### src/rtl/transmitter.sv
// transmitter: 8N1 UART transmitter with a small byte FIFO.
// Bytes pushed with send && ready are queued, then serialised LSB-first
// on out at clock_per_bit clocks per bit; frames run back-to-back while
// the FIFO holds data, and the line idles high otherwise.
module transmitter #(
    parameter int unsigned clock_per_bit   = 217,
    parameter int unsigned fifo_depth_log2 = 2
) (
    input  logic                     clock,
    input  logic                     reset,
    input  logic                     send,
    input  logic [7:0]               send_data,
    output logic                     ready,
    output logic                     busy,
    output logic [fifo_depth_log2:0] fifo_count,
    output logic                     out
);

    localparam int unsigned DEPTH = 1 << fifo_depth_log2;
    localparam logic [11:0] BAUD_LAST = 12'(clock_per_bit - 1);
    localparam logic [fifo_depth_log2:0] CNT_FULL = (fifo_depth_log2 + 1)'(DEPTH);
    localparam logic [fifo_depth_log2:0] CNT_ONE = (fifo_depth_log2 + 1)'(1);
    localparam logic [fifo_depth_log2-1:0] PTR_ONE = fifo_depth_log2'(1);

    typedef enum logic [1:0] {IDLE, START, DATA, STOP} state_t;

    logic [7:0]                 mem [DEPTH];
    logic [fifo_depth_log2-1:0] wr_ptr;
    logic [fifo_depth_log2-1:0] rd_ptr;
    logic [fifo_depth_log2:0]   count;

    state_t      state;
    logic [11:0] baud_cnt;
    logic [7:0]  sh;
    logic [2:0]  bit_idx;

    logic fifo_empty;
    logic baud_tc;
    logic push;
    logic pop;

    assign fifo_empty = (count == '0);
    assign baud_tc    = (baud_cnt == BAUD_LAST);
    assign ready      = (count != CNT_FULL);
    assign push       = send && ready;
    // The serialiser takes the head either from IDLE or straight out of STOP
    assign pop        = !fifo_empty && ((state == IDLE) || (state == STOP && baud_tc));

    assign busy       = (state != IDLE) || !fifo_empty;
    assign fifo_count = count;

    // FIFO storage write; reset blocks writes so a reset edge changes nothing here
    always_ff @(posedge clock) begin
        if (!reset && push) begin
            mem[wr_ptr] <= send_data;
        end
    end

    // FIFO pointers and occupancy count
    always_ff @(posedge clock) begin
        if (reset) begin
            wr_ptr <= '0;
            rd_ptr <= '0;
            count  <= '0;
        end else begin
            if (push) begin
                wr_ptr <= wr_ptr + PTR_ONE;
            end
            if (pop) begin
                rd_ptr <= rd_ptr + PTR_ONE;
            end
            case ({push, pop})
                2'b10:   count <= count + CNT_ONE;
                2'b01:   count <= count - CNT_ONE;
                default: count <= count;
            endcase
        end
    end

    // Serialiser FSM with registered line output
    always_ff @(posedge clock) begin
        if (reset) begin
            state    <= IDLE;
            baud_cnt <= '0;
            sh       <= '0;
            bit_idx  <= '0;
            out      <= 1'b1;
        end else begin
            case (state)
                IDLE: begin
                    out      <= 1'b1;
                    baud_cnt <= '0;
                    if (pop) begin
                        sh    <= mem[rd_ptr];
                        out   <= 1'b0;
                        state <= START;
                    end
                end
                START: begin
                    if (baud_tc) begin
                        baud_cnt <= '0;
                        out      <= sh[0];
                        bit_idx  <= '0;
                        state    <= DATA;
                    end else begin
                        baud_cnt <= baud_cnt + 12'd1;
                    end
                end
                DATA: begin
                    if (baud_tc) begin
                        baud_cnt <= '0;
                        if (bit_idx == 3'd7) begin
                            out   <= 1'b1;
                            state <= STOP;
                        end else begin
                            sh      <= sh >> 1;
                            out     <= sh[1];
                            bit_idx <= bit_idx + 3'd1;
                        end
                    end else begin
                        baud_cnt <= baud_cnt + 12'd1;
                    end
                end
                STOP: begin
                    if (baud_tc) begin
                        baud_cnt <= '0;
                        if (pop) begin
                            sh    <= mem[rd_ptr];
                            out   <= 1'b0;
                            state <= START;
                        end else begin
                            state <= IDLE;
                        end
                    end else begin
                        baud_cnt <= baud_cnt + 12'd1;
                    end
                end
                default: begin
                    state <= IDLE;
                    out   <= 1'b1;
                end
            endcase
        end
    end

endmodule

### config.mk
export PLATFORM = asap7
export DESIGN_NAME = transmitter
export DESIGN_NICKNAME = d
export VERILOG_FILES = /design/src/rtl/transmitter.sv
export SDC_FILE = /design/constraint.sdc
export NUM_CORES = 1
export LEC_CHECK = 0
export BUFFER_PORTS_ARGS = -buffer_cell BUFx2_ASAP7_75t_R
export CORE_MARGIN = 2
export CORE_UTILIZATION = 35
export CORNER = BC
export DETAILED_ROUTE_END_ITERATION = 10
export HOLD_SLACK_MARGIN = 2.0
export PLACE_DENSITY = 0.63
export SLEW_MARGIN = 15
export SYNTH_ARGS = -nofsm -noshare
export SYNTH_HDL_FRONTEND = slang
export SYNTH_SLANG_ARGS = --single-unit
### constraint.sdc
# times in ps, capacitances in fF
create_clock -name clock -period 485 [get_ports clock]
set_clock_uncertainty 10 [all_clocks]
set_input_delay 24.25 -clock clock [delete_from_list [all_inputs] [get_ports clock]]
set_output_delay 24.25 -clock clock [all_outputs]
set_load 1 [all_outputs]
# ---- After elaboration in Yosys (flattened, before gate mapping)
# Memories as Yosys holds them, arrays and structs flattened. A register that Yosys moved wholly into a read port is not among the register bits.
# Index checks and enable logic that the tools add are counted.
dict set report classes {
  n_addsub 6
  n_eq_ne 15
  mux 30
  n_reduce_logical 19
}
# operator count
set op_table {}
lappend op_table {{8-bit 2-to-1 mux} 4}
lappend op_table {{12-bit case mux with 2 select lines} 1}
lappend op_table {{8-bit case mux with 3 select lines} 1}
lappend op_table {{2-bit 2-to-1 mux} 7}
lappend op_table {{2-bit != test (second input constant)} 7}
lappend op_table {{12-bit by 1-bit adder with 12-bit output (second input constant)} 1}
lappend op_table {{12-bit by 8-bit == test with 1-bit output (second input constant)} 1}
lappend op_table {{12-bit 2-to-1 mux} 1}
lappend op_table {{3-bit case mux with 2 select lines} 2}
lappend op_table {{4-bit AND reduction} 3}
lappend op_table {{1-bit 2-to-1 mux} 9}
lappend op_table {{3-bit 2-to-1 mux} 3}
lappend op_table {{2-bit case mux with 4 select lines} 1}
lappend op_table {{3-bit by 1-bit adder with 3-bit output (second input constant)} 2}
lappend op_table {{2-bit == test (second input constant)} 3}
lappend op_table {{2-bit nonzero test} 3}
lappend op_table {{5-bit AND reduction} 1}
lappend op_table {{2-bit by 1-bit adder with 2-bit output (second input constant)} 2}
lappend op_table {{2-bit by 1-bit == test with 1-bit output (second input constant)} 2}
lappend op_table {{1-bit logical AND} 4}
lappend op_table {{1-bit case mux with 4 select lines} 1}
lappend op_table {{3-bit == test (second input constant)} 1}
lappend op_table {{3-bit zero test} 1}
lappend op_table {{3-bit != test (second input constant)} 1}
lappend op_table {{other kinds (6)} 8}
dict set report totals {
  regBits 33
  mem_bits_rw 32
  input_bits 11
  out_inout_bits 6
  word_cells 79
  n_memories 1
}
# memory words word_bits rd rd_clocked_by_memory_dff write_ports line_no
set memory_table {}
lappend memory_table {mem 4 8 1 1 1 27} ;# logic [7:0] mem [DEPTH];

# ---- Logic depth before layout (Yosys ltp)
# Gate-level depths: netlist of the first run.
dict set report logic_depth {
  depth_word 7
  depth_mapped 8
  depth_no_buf 5
}

# ---- Worst setup path after synthesis of the first run
# No wires, ideal clock.
dict set report synth_path {
  path_kind {flip-flop to flip-flop}
  start {register baud_cnt[0]}
  end {register baud_cnt[11]}
  setup_ps 14.9
  arrival_ps 197.8
  required_time_ps 460.1
  setup_slack_ps 262.2
  path_stages_with_launch 6
  path_buffers 0
  period_less_slack_ps 222.8
  cell_sequence {DFFHQNx1 > OR5x2 > OR4x2 > OR4x1 > XOR2x2 > AND2x4}
}
dict set report synth_via {
  elab_chain_len 3
  elab_cells_between_ends 4
  classes_between {add/sub (1); eq/ne (1); mux (2)}
}
# element line_no
set synth_lines {}
lappend synth_lines {{from (decl)} 33} ;# logic [11:0] baud_cnt;
lappend synth_lines {{from (signal assigned)} 106} ;# baud_cnt <= baud_cnt + 12'd1;
lappend synth_lines {{from (signal assigned)} 121} ;# baud_cnt <= baud_cnt + 12'd1;
lappend synth_lines {{from (signal assigned)} 135} ;# baud_cnt <= baud_cnt + 12'd1;
lappend synth_lines {{12-bit by 1-bit adder with 12-bit output / 12-bit by 8-bit == test with 1-bit output (equally long branches)} --}
lappend synth_lines {{12-bit 2-to-1 mux (*)} {100, 110, 125}}
lappend synth_lines {{12-bit case mux with 2 select lines (*)} 89} ;# case (state)
# Every way passes the cells marked *; elsewhere a longest branch is shown, timed or not.
# A chain may end at the register's enable or synchronous reset.

# ---- Final worst setup path of the first run
dict set report layout_path {
  start {register count[0] (netlist: fifo_count[0])}
  end {memory mem[2][1]}
}
dict set report layout_via {
  elab_chain_len 5
}
# element line_no
set layout_lines {}
lappend layout_lines {{from (decl)} 30} ;# logic [fifo_depth_log2:0] count;
lappend layout_lines {{from (signal assigned)} 73} ;# 2'b10: count <= count + CNT_ONE;
lappend layout_lines {{from (signal assigned)} 74} ;# 2'b01: count <= count - CNT_ONE;
lappend layout_lines {{from (signal assigned)} 75} ;# default: count <= count;
lappend layout_lines {{3-bit != test} 44} ;# assign ready = (count != CNT_FULL);
lappend layout_lines {{1-bit logical AND} 45} ;# assign push = send && ready;
lappend layout_lines {{1-bit logical AND} 54} ;# if (!reset && push) begin
lappend layout_lines {{1-bit 2-to-1 mux} 54}
lappend layout_lines {{1-bit 2-to-1 mux (not written as such)} 55} ;# mem[wr_ptr] <= send_data;
lappend layout_lines {{to (decl)} 27}
# Every way passes these cells.

==> results of run 1 <==
-- power groups by stage --
stage | combinational [mW] | clock [mW] | sequential [mW]
floorplan | 0.234 | 0 | 0.334
finish | 0.243 | 0.202 | 0.343
CTS | 0.245 | 0.205 | 0.343
global route | 0.258 | 0.210 | 0.347
detailed placement | 0.240 | 0 | 0.351
global placement | 0.239 | 0 | 0.352
-- logic make-up (layout without fill, tap and decap cells) --
| group | after synthesis | after routing |
|---|---|---|
| and+or+nand+nor | 128 | 128 |
| buffers and inverters | 51 | 82 |
| xor gates and xnor gates | 9 | 9 |
| AOI/OAI and AO/OA | 102 | 102 |
| DFF | 67 | 67 |
-- worst reg2reg max path, stage by stage, from the launching register on --
cell and delay (ps):
DFFHQNx1 56, NAND2x1 25, OAI21x1 18, OR4x1 66, NAND2x1 27, OA21x2 18
-- metrics by stage --
stage	area, µm²	hold slack [ps]	setup WS [ps]	instances
finish	53.1	3.59	259	472
global route	53.1	3.17	249	472
CTS	53.0	2.73	258	471
detailed placement	49.3	29.7	250	437
global placement	49.3	29.4	252	437
floorplan	47.3	17.8	262	357
-- layout by cell type, fill, tap and decap left out, types with 8 or more instances in the layout --
cell type and n:
DFFHQNx1 67, NAND2x1 29, OA21x2 15, AND2x2 13, AO21x1 42, NOR2x1 40, INVx1 31, BUFx4 9
OAI21x1 8, AND3x1 17, OA211x2 13, BUFx2 35, AOI211x1 17
-- sequential cells by signal (all words and copies together), names as in the netlist, named ones only --
| signal | cells |
|---|---|
| mem | 32 |
| baud_cnt | 12 |
| sh | 8 |
| bit_idx | 3 |
| fifo_count | 3 |
| rd_ptr | 2 |
| state | 2 |
| wr_ptr | 2 |
| out | 1 |
-- repair_timing --
item / 4_1_cts / 5_1_grt
hold buffers: 18 / 1
resized for setup: 0 / 0
endpoints found under the hold margin: 46 / 1
-- cell type report --
cell class | instances | area share
Clock buffer | 13 | 0.0404
Clock inverter | 3 | 0.00467
Inverter | 31 | 0.0256
Multi-Input combinational cell | 239 | 0.467
Sequential cell | 67 | 0.368
Tap cell | 84 | 0.0462
Timing Repair Buffer | 35 | 0.0481
-- how the worst max path moves through the flow --
stage             startpoint            to  slack, ps  depth (start not counted)
4_1_cts                 flop         sh[7]        258                          4
6_report       fifo_count[0]     mem[2][1]        259                          5
2_1_floorplan    baud_cnt[0]  baud_cnt[11]        262                          5
5_1_grt        fifo_count[0]     mem[2][2]        249                          5
3_5_place_dp           reset     mem[1][3]        250                          5
3_3_place_gp           reset     mem[1][1]        252                          5
-- metal layers --
layer	up-vias	part of all wire	wire (µm)
M1	1271	-	-
M2	1606	0.45	332
M3	89	0.46	337
M4	23	0.053	39
M5	0	0.029	21
M6	0	0	0
M7	-	0	0
==> impl_metrics.toml, run 1 <==
[outcome]
status = "complete, no violations"

[synth]
synth_most_common_cell = "DFFHQNx1"
synth_nets = 368
ys_seq_area_frac = 0.413
synth-compound-area-share = 0.247
ys_async_sr_fraction = 0
ys_types = 31
synth_top_area_cell = "DFFHQNx1"
synth_top_area_share = 0.413
synthSimpleGateAreaFrac = 0.246
synth_comb_area_leader = "compound AO/OA/AOI/OAI gates"
synth_common_cells = "DFFHQNx1, AO21x1, NOR2x1, INVx1, NAND2x1"
synth-warning-count = 1
synth-xor-area-share = 0.0305
postSynthAreaPerCell_um2 = 0.133
synth_flop_cell = "DFFHQNx1"
synth_seq_cells = 67
synthCells = 357
netlist_area_um2 = 47.3
synth_area_leaders = "DFFHQNx1, AO21x1, NOR2x1, AOI211x1, NAND2x1"
synthAdderAreaFrac = 0

[sta]
min_period_ps = 226
finalCritPeriodShare = 0.467
rsz0062_at_grt = "false"
maxSlewViolCount = 0
tns_ps = 0
timing_hold_violations_final = 0
relSlewSlack = 0.395
tightest_slew_ps = 194
setup_viol_count_final = 0
fmax_mhz = 4420

[detailed_routing]
firstDrtPassIters = 3
vias = 2989
avgRoutedWirePerCell_um = 1.55
ant_nets = 0
drc_errors = 0
wl_um = 731
drtIter0Drc = 99
viasPerCell = 6.33

[global_routing]
m3_usage = 0.0708
grt_pass1_wl_mm = 1.24
track_usage = 0.0384
grt-ovfl-total = 0
grtUsagem2 = 0.0860
top_usage_layer = "M2"
grt_max_degree = 33
grt_pass1_vias = 2767
gr-usage-m4 = 0.0162

[worst_setup_path]
path_common_cell = "NAND2x1"
critPathBufInv = 0
slowest_delay_ps = 65
endpoint_kind = "flop"
critPathSlowestCell = "OR4x1"
criticalPathCategory = "flop to flop"
critPathArrivalTime_ps = 255
critical_path_required_ps = 514
worstRegToRegCells = 5
r2r_slack_ps = 259
crit_fanout = 15
r2r_end = "mem[2][1]"
critPathLaunchType = "flop"
path_delay_family = "simple AND/OR/NAND/NOR gates"
path_cells = "NAND2x1 -> OAI21x1 -> OR4x1 -> NAND2x1 -> OA21x2"
r2r_start = "fifo_count[0]"

[power]
power_density_nw_per_um2 = 14800
ir_worst_vdd_mv = 3.63
internal-power_mw = 0.548
leakage_nw = 30.9
power_mw = 0.788
seq_power_share = 0.435
clkPwrFrac = 0.256
p_sw_frac = 0.304
p_comb_frac = 0.309
switchingPower_mw = 0.240

[floorplan]
start_util = 0.361
die_x_um = 15.6
dieHeight_um = 15.6
coreArea_um2 = 131
ios = 17
die-area_um2 = 244
row_count = 42

[hold_path]
hold_path_class = "input pin to flop"
min_to = "bit_idx[1]"
worstHoldPathCells = 3
hp-start = "reset"

[layout]
diodes = 0
drive_above_1_share = 0.286
num-nets-final = 394
fill_cells = 629
final_util = 0.405
register_area_um2 = 19.5
syn2layout_area_growth_pct = 12.1
multi_input_area_um2 = 24.8

[clock_network]
cts_tree = "built"
cts_made_buffers = 9
clockBufferDepth = 2
cts_setup_buffers = 0
cts.htree.levels = 3
root_buffer = "BUFx4"
clk_pin_slew_ps = 17
clock-sinks = 67
insertion_delay_ps = 47

[placement]
place_congestion = 0.536
place_hpwl_um = 517
io_buffers = 16

[flow_run]
max-cap-violations = 0
Note: power is estimated with default switching activity, not from simulation.
==> run 2: changes to the inputs <==
==> constraint.sdc (replaced) <==
# times in ps, capacitances in fF
create_clock -name clock -period 220 [get_ports clock]
set_clock_uncertainty 10 [all_clocks]
set_input_delay 11 -clock clock [delete_from_list [all_inputs] [get_ports clock]]
set_output_delay 11 -clock clock [all_outputs]
set_load 1 [all_outputs]
==> run 2 against run 1 <==
Non-clock buffer count grew 39. Fmax grew 8.7%. Flip-flop and latch count did not move. Largest cell class unchanged. Combinational power rose to 2.6 times the previous value. Worst setup slack worse by 250 ps. Register-to-register slack worse by 250 ps. Die area is the same. Largest power group unchanged. Sequential share of layout area decreased by 2.1 points. Clock-buffer cell count up 3. Worst hold slack got worse by 0.20 ps. Via count up 6.4%. First-iteration DRC count decreased by 22%.
==> impl_metrics.toml, run 2 (same netlist as run 1, synthesis figures left out) <==
[outcome]
status = "complete, no violations"

[sta]
rsz0062_at_grt = "false"
fmax_mhz = 4800
relSlewSlack = 0.760
finalWorstSetupSlack_ps = 11.8
tns_ps = 0
min_period_ps = 208
finalCritPeriodShare = 0.946
tightest_slew_ps = 76.8
setup_viol_count_final = 0
timing_hold_violations_final = 0
maxSlewViolCount = 0

[global_routing]
grt_max_degree = 33
grt_pass1_wl_mm = 1.37
grt-ovfl-total = 0
grt_pass1_vias = 3107
track_usage = 0.0420

[worst_setup_path]
critPathArrivalTime_ps = 243
worstRegToRegCells = 7
critical_path_required_ps = 255
endpoint_kind = "flop"
r2r_start = "fifo_count[0]"
path_delay_family = "simple AND/OR/NAND/NOR gates"
r2r_slack_ps = 12
path_cells = "NAND2x1 -> OA21x2 -> AND4x1 -> BUFx3 -> NOR2x1 -> AO21x1 -> BUFx2"
slowest_delay_ps = 50
r2r_end = "mem[1][5]"
crit_fanout = 16
critPathLaunchType = "flop"
critPathSlowestCell = "DFFHQNx1"
critPathBufInv = 2
criticalPathCategory = "flop to flop"

[layout]
final_util = 0.430
largest_register_ffs = 32
drive_above_1_share = 0.354
num-nets-final = 433
diodes = 0
final_common_cell = "DFFHQNx1"
final_cell_mix = "DFFHQNx1, BUFx2, AO21x1"
top_regs = "mem: 32 flops, baud_cnt: 12 flops, sh: 8 flops"
regMostFlops = "mem"
syn2layout_area_growth_pct = 19.0
finalInstanceArea_um2 = 56.3

[detailed_routing]
wl_m3_um = 390
avgRoutedWirePerCell_um = 1.55
m2_length_um = 331
wl_m4_um = 43
wl_um = 790
drc_errors = 0
ant_nets = 0
firstDrtPassIters = 3
drtIter0Drc = 77
vias = 3181
viasPerCell = 6.23

[placement]
place_congestion = 0.524
place_hpwl_um = 539
placed_cell_area_um2 = 51.0
pre_cts_ws_ps = 13.7
io_buffers = 16

[power]
ir_worst_vdd_mv = 6.94
power_density_nw_per_um2 = 32300
leakage_nw = 34.2

[clock_network]
insertion_delay_ps = 47
cts_tree = "built"
ctsHoldBuffers = 38
cts.htree.levels = 3
root_buffer = "BUFx4"
clk_pin_slew_ps = 16
cts-resized-gates = 0
clock-sinks = 67
cts_made_buffers = 9
clockBufferDepth = 2
cts_setup_buffers = 0

[floorplan]
coreArea_um2 = 131
ios = 17
die-area_um2 = 244
dieHeight_um = 15.6
die_x_um = 15.6
start_util = 0.361
row_count = 42

[flow_run]
max-cap-violations = 0

[hold_path]
min_to = "bit_idx[1]"
hold_path_class = "input pin to flop"
hp-start = "reset"
worstHoldPathCells = 5
run 2: cell types whose count changed in the layout (fill, tap and decap cells not counted), sizes merged:
cell / change
BUF: +42
INV: -3
run 2: stage by stage:
step	hold WS (ps)	power, mW	std cells
after floorplan	4.58	1.25	357
final	3.38	1.82	511
after global routing	2.32	1.88	511
after global placement	17.2	1.33	457
after detailed placement	17.4	1.34	457
after CTS	2.26	1.83	511
run 2: where the power goes:
part           switching (mW)  internal (mW)
combinational           0.284          0.342
sequential             0.0829          0.645
clock                   0.173          0.292
total                   0.540           1.28
run 2: worst max path at each step:
stage                        from  cells after the start           end
finish              fifo_count[0]                      7     mem[1][5]
global route        fifo_count[0]                      7     mem[1][5]
CTS                 fifo_count[0]                      7     mem[1][5]
detailed placement    baud_cnt[3]                      6  baud_cnt[10]
global placement      baud_cnt[3]                      6  baud_cnt[10]
floorplan             baud_cnt[0]                      5  baud_cnt[11]
run 2: cell type report:
type	count	area, µm²
well taps	84	2.45
flip-flops and latches	67	19.6
multi-input cells	239	24.8
fillers	636	74.7
repair buffers	74	5.69
clock buffers	16	2.49
inverters	31	1.36
run 2: per-layer routing:
layer,track usage,part of all wire
M2,0.0909,0.42
M3,0.0832,0.49
M4,0.0133,0.054
M5,0.0169,0.030
M6,0,0
M7,0,0
run 2: worst reg2reg max path, delay by kind of cell (launching register included):
family	cells	stage delay [ps]
simple gates	3	64
compound gates	2	44
flops	1	50
buf+inv	2	39
==> run 3: changes to the inputs <==
--- a/config.mk
+++ b/config.mk
@@ -5,13 +5,14 @@
 export SDC_FILE = /design/constraint.sdc
 export NUM_CORES = 1
 export LEC_CHECK = 0
-export BUFFER_PORTS_ARGS = -buffer_cell BUFx2_ASAP7_75t_R
+export BUFFER_PORTS_ARGS = -buffer_cell BUFx3_ASAP7_75t_R
 export CORE_MARGIN = 2
 export CORE_UTILIZATION = 35
 export CORNER = BC
 export DETAILED_ROUTE_END_ITERATION = 10
 export HOLD_SLACK_MARGIN = 2.0
 export PLACE_DENSITY = 0.63
+export SETUP_SLACK_MARGIN = 50.0
 export SLEW_MARGIN = 15
 export SYNTH_ARGS = -nofsm -noshare
 export SYNTH_HDL_FRONTEND = slang
==> run 3 against run 2 <==
Cell count increased by 2.7%. Fmax up 6.3%. Via count is 3.4% higher. Sequential power rose by 2%. Clock-buffer cell count decreased by 4. First-iteration DRC count down 2.6%. Core utilization is 3.1 points higher. Sequential share of layout area fell by 2.2 points. Register-to-register slack better by 12 ps. Die area did not move. Worst setup slack better by 12 ps. Combinational power increased by 11%. Largest power group unchanged. Highest routed layer unchanged.
==> impl_metrics.toml, run 3 (same netlist as run 1, synthesis figures left out) <==
[outcome]
status = "complete, no violations"

[power]
p_sw_frac = 0.316
ir_worst_vdd_mv = 6.70
leakage_nw = 39.7
seq_power_share = 0.403
clkPwrFrac = 0.221
switchingPower_mw = 0.585
power_density_nw_per_um2 = 30700
p_comb_frac = 0.376
internal-power_mw = 1.27

[sta]
setup_viol_count_final = 0
fmax_mhz = 5100
rsz0062_at_grt = "true"
min_period_ps = 196
relSlewSlack = 0.756
hold_ws_ps = 4.11
finalCritPeriodShare = 0.890
maxSlewViolCount = 0
finalWorstSetupSlack_ps = 24.1
timing_hold_violations_final = 0
tightest_slew_ps = 78.0

[layout]
fill_cells = 633
final_common_cell = "DFFHQNx1"
largest_register_ffs = 32
regMostFlops = "mem"
finalInstanceArea_um2 = 60.3
drive_above_1_share = 0.451
multi_input_area_um2 = 27.1
final_cell_mix = "DFFHQNx1, BUFx3, AO21x1"
top_regs = "mem: 32 flops, baud_cnt: 12 flops, sh: 8 flops"
diodes = 0
num-nets-final = 447
stdcell_count = 525
register_area_um2 = 19.6
syn2layout_area_growth_pct = 27.4

[worst_setup_path]
critPathArrivalTime_ps = 228
r2r_start = "baud_cnt[1]"
critical_path_required_ps = 252
critPathBufInv = 0
crit_fanout = 2
path_delay_family = "simple AND/OR/NAND/NOR gates"
r2r_slack_ps = 24
slowest_delay_ps = 41
critPathLaunchType = "flop"
critPathSlowestCell = "OR5x2"
r2r_end = "baud_cnt[11]"
path_cells = "OR5x2 -> OR4x2 -> OR4x1 -> XOR2x2 -> AND2x4"
endpoint_kind = "flop"
criticalPathCategory = "flop to flop"
worstRegToRegCells = 5

[placement]
place_congestion = 0.528
placed_cell_area_um2 = 52.1
place_hpwl_um = 537
pre_cts_ws_ps = 12.1
io_buffers = 16
dp.cells = 453

[hold_path]
worstHoldPathCells = 6
min_to = "wr_ptr[1]"
hp-start = "send"
hold_path_class = "input pin to flop"

[floorplan]
dieHeight_um = 15.6
row_count = 42
start_util = 0.361
coreArea_um2 = 131
die-area_um2 = 244
die_x_um = 15.6
ios = 17

[detailed_routing]
vias = 3290
wl_m3_um = 425
drtIter0Drc = 75
wl_m4_um = 46
wl_um = 859
viasPerCell = 6.27
avgRoutedWirePerCell_um = 1.64
ant_nets = 0
m2_length_um = 368
drc_errors = 0
firstDrtPassIters = 4

[clock_network]
cts_made_buffers = 9
insertion_delay_ps = 47
root_buffer = "BUFx4"
cts.htree.levels = 3
clockBufferDepth = 2
cts_tree = "built"
clk_pin_slew_ps = 18
clock-sinks = 67

[global_routing]
grt-ovfl-total = 0
grt_max_degree = 33
grt_pass1_wl_mm = 1.44
grt_pass1_vias = 3212
track_usage = 0.0451

[flow_run]
max-cap-violations = 0
-- run 3: tightest hold or removal path, cell delays in order --
cell     delay (ps)
BUFx2            10
BUFx3            13
OAI21x1           6
BUFx3            14
OAI21x1           7
AND3x1           12
-- run 3: final cells by class --
| class | instances | area share |
|---|---|---|
| clock buffers | 12 | 0.0302 |
| clock inverters | 4 | 0.00532 |
| inverters | 31 | 0.0234 |
| multi-input cells | 241 | 0.449 |
| flip-flops and latches | 67 | 0.325 |
| well taps | 84 | 0.0406 |
| repair buffers | 86 | 0.127 |
-- run 3: per-stage QoR --
stage	utilization	total power [mW]	TNS (ps)
6_report	0.460	1.85	0
5_1_grt	0.460	1.91	0
4_1_cts	0.455	1.84	0
3_5_place_dp	0.398	1.37	0
3_3_place_gp	0.398	1.36	0
2_1_floorplan	-	1.30	-0.473
-- run 3: power by group through the flow --
stage	Combinational, mW	Clock [mW]	Sequential [mW]
2_1_floorplan	0.552	0	0.744
3_3_place_gp	0.606	0	0.757
3_5_place_dp	0.609	0	0.758
4_1_cts	0.683	0.414	0.743
5_1_grt	0.731	0.428	0.753
6_report	0.697	0.408	0.745
-- run 3: repair_timing --
| action | 4_1_cts | 5_1_grt |
|---|---|---|
| resized for setup | 29 | 5 |
| setup buffers | 13 | 4 |
| gates cloned | 4 | 0 |
| setup endpoints to repair | 68 | 67 |
| hold buffers | 35 | 0 |
| pin swaps | 25 | 9 |
| endpoints found under the hold margin | 46 | 0 |
-- run 3: worst max path at each step --
stage                            from      endpoint  slack (ps)  depth (start not counted)
after CTS                 baud_cnt[1]  baud_cnt[11]          20                          5
after global routing      baud_cnt[1]  baud_cnt[11]          21                          5
final                     baud_cnt[1]  baud_cnt[11]          24                          5
after global placement    baud_cnt[0]  baud_cnt[11]          14                          5
after floorplan           baud_cnt[0]  baud_cnt[11]        -0.5                          5
after detailed placement  baud_cnt[0]  baud_cnt[11]          12                          5
-- run 3: layer usage --
layer / track usage / vias up / part of all wire
M4: 0.0170 / 22 / 0.054
M6: 0 / 0 / 0
M1: - / 1383 / -
M2: 0.0992 / 1803 / 0.43
M7: 0 / - / 0
M5: 0.0148 / 0 / 0.021
M3: 0.0886 / 82 / 0.49
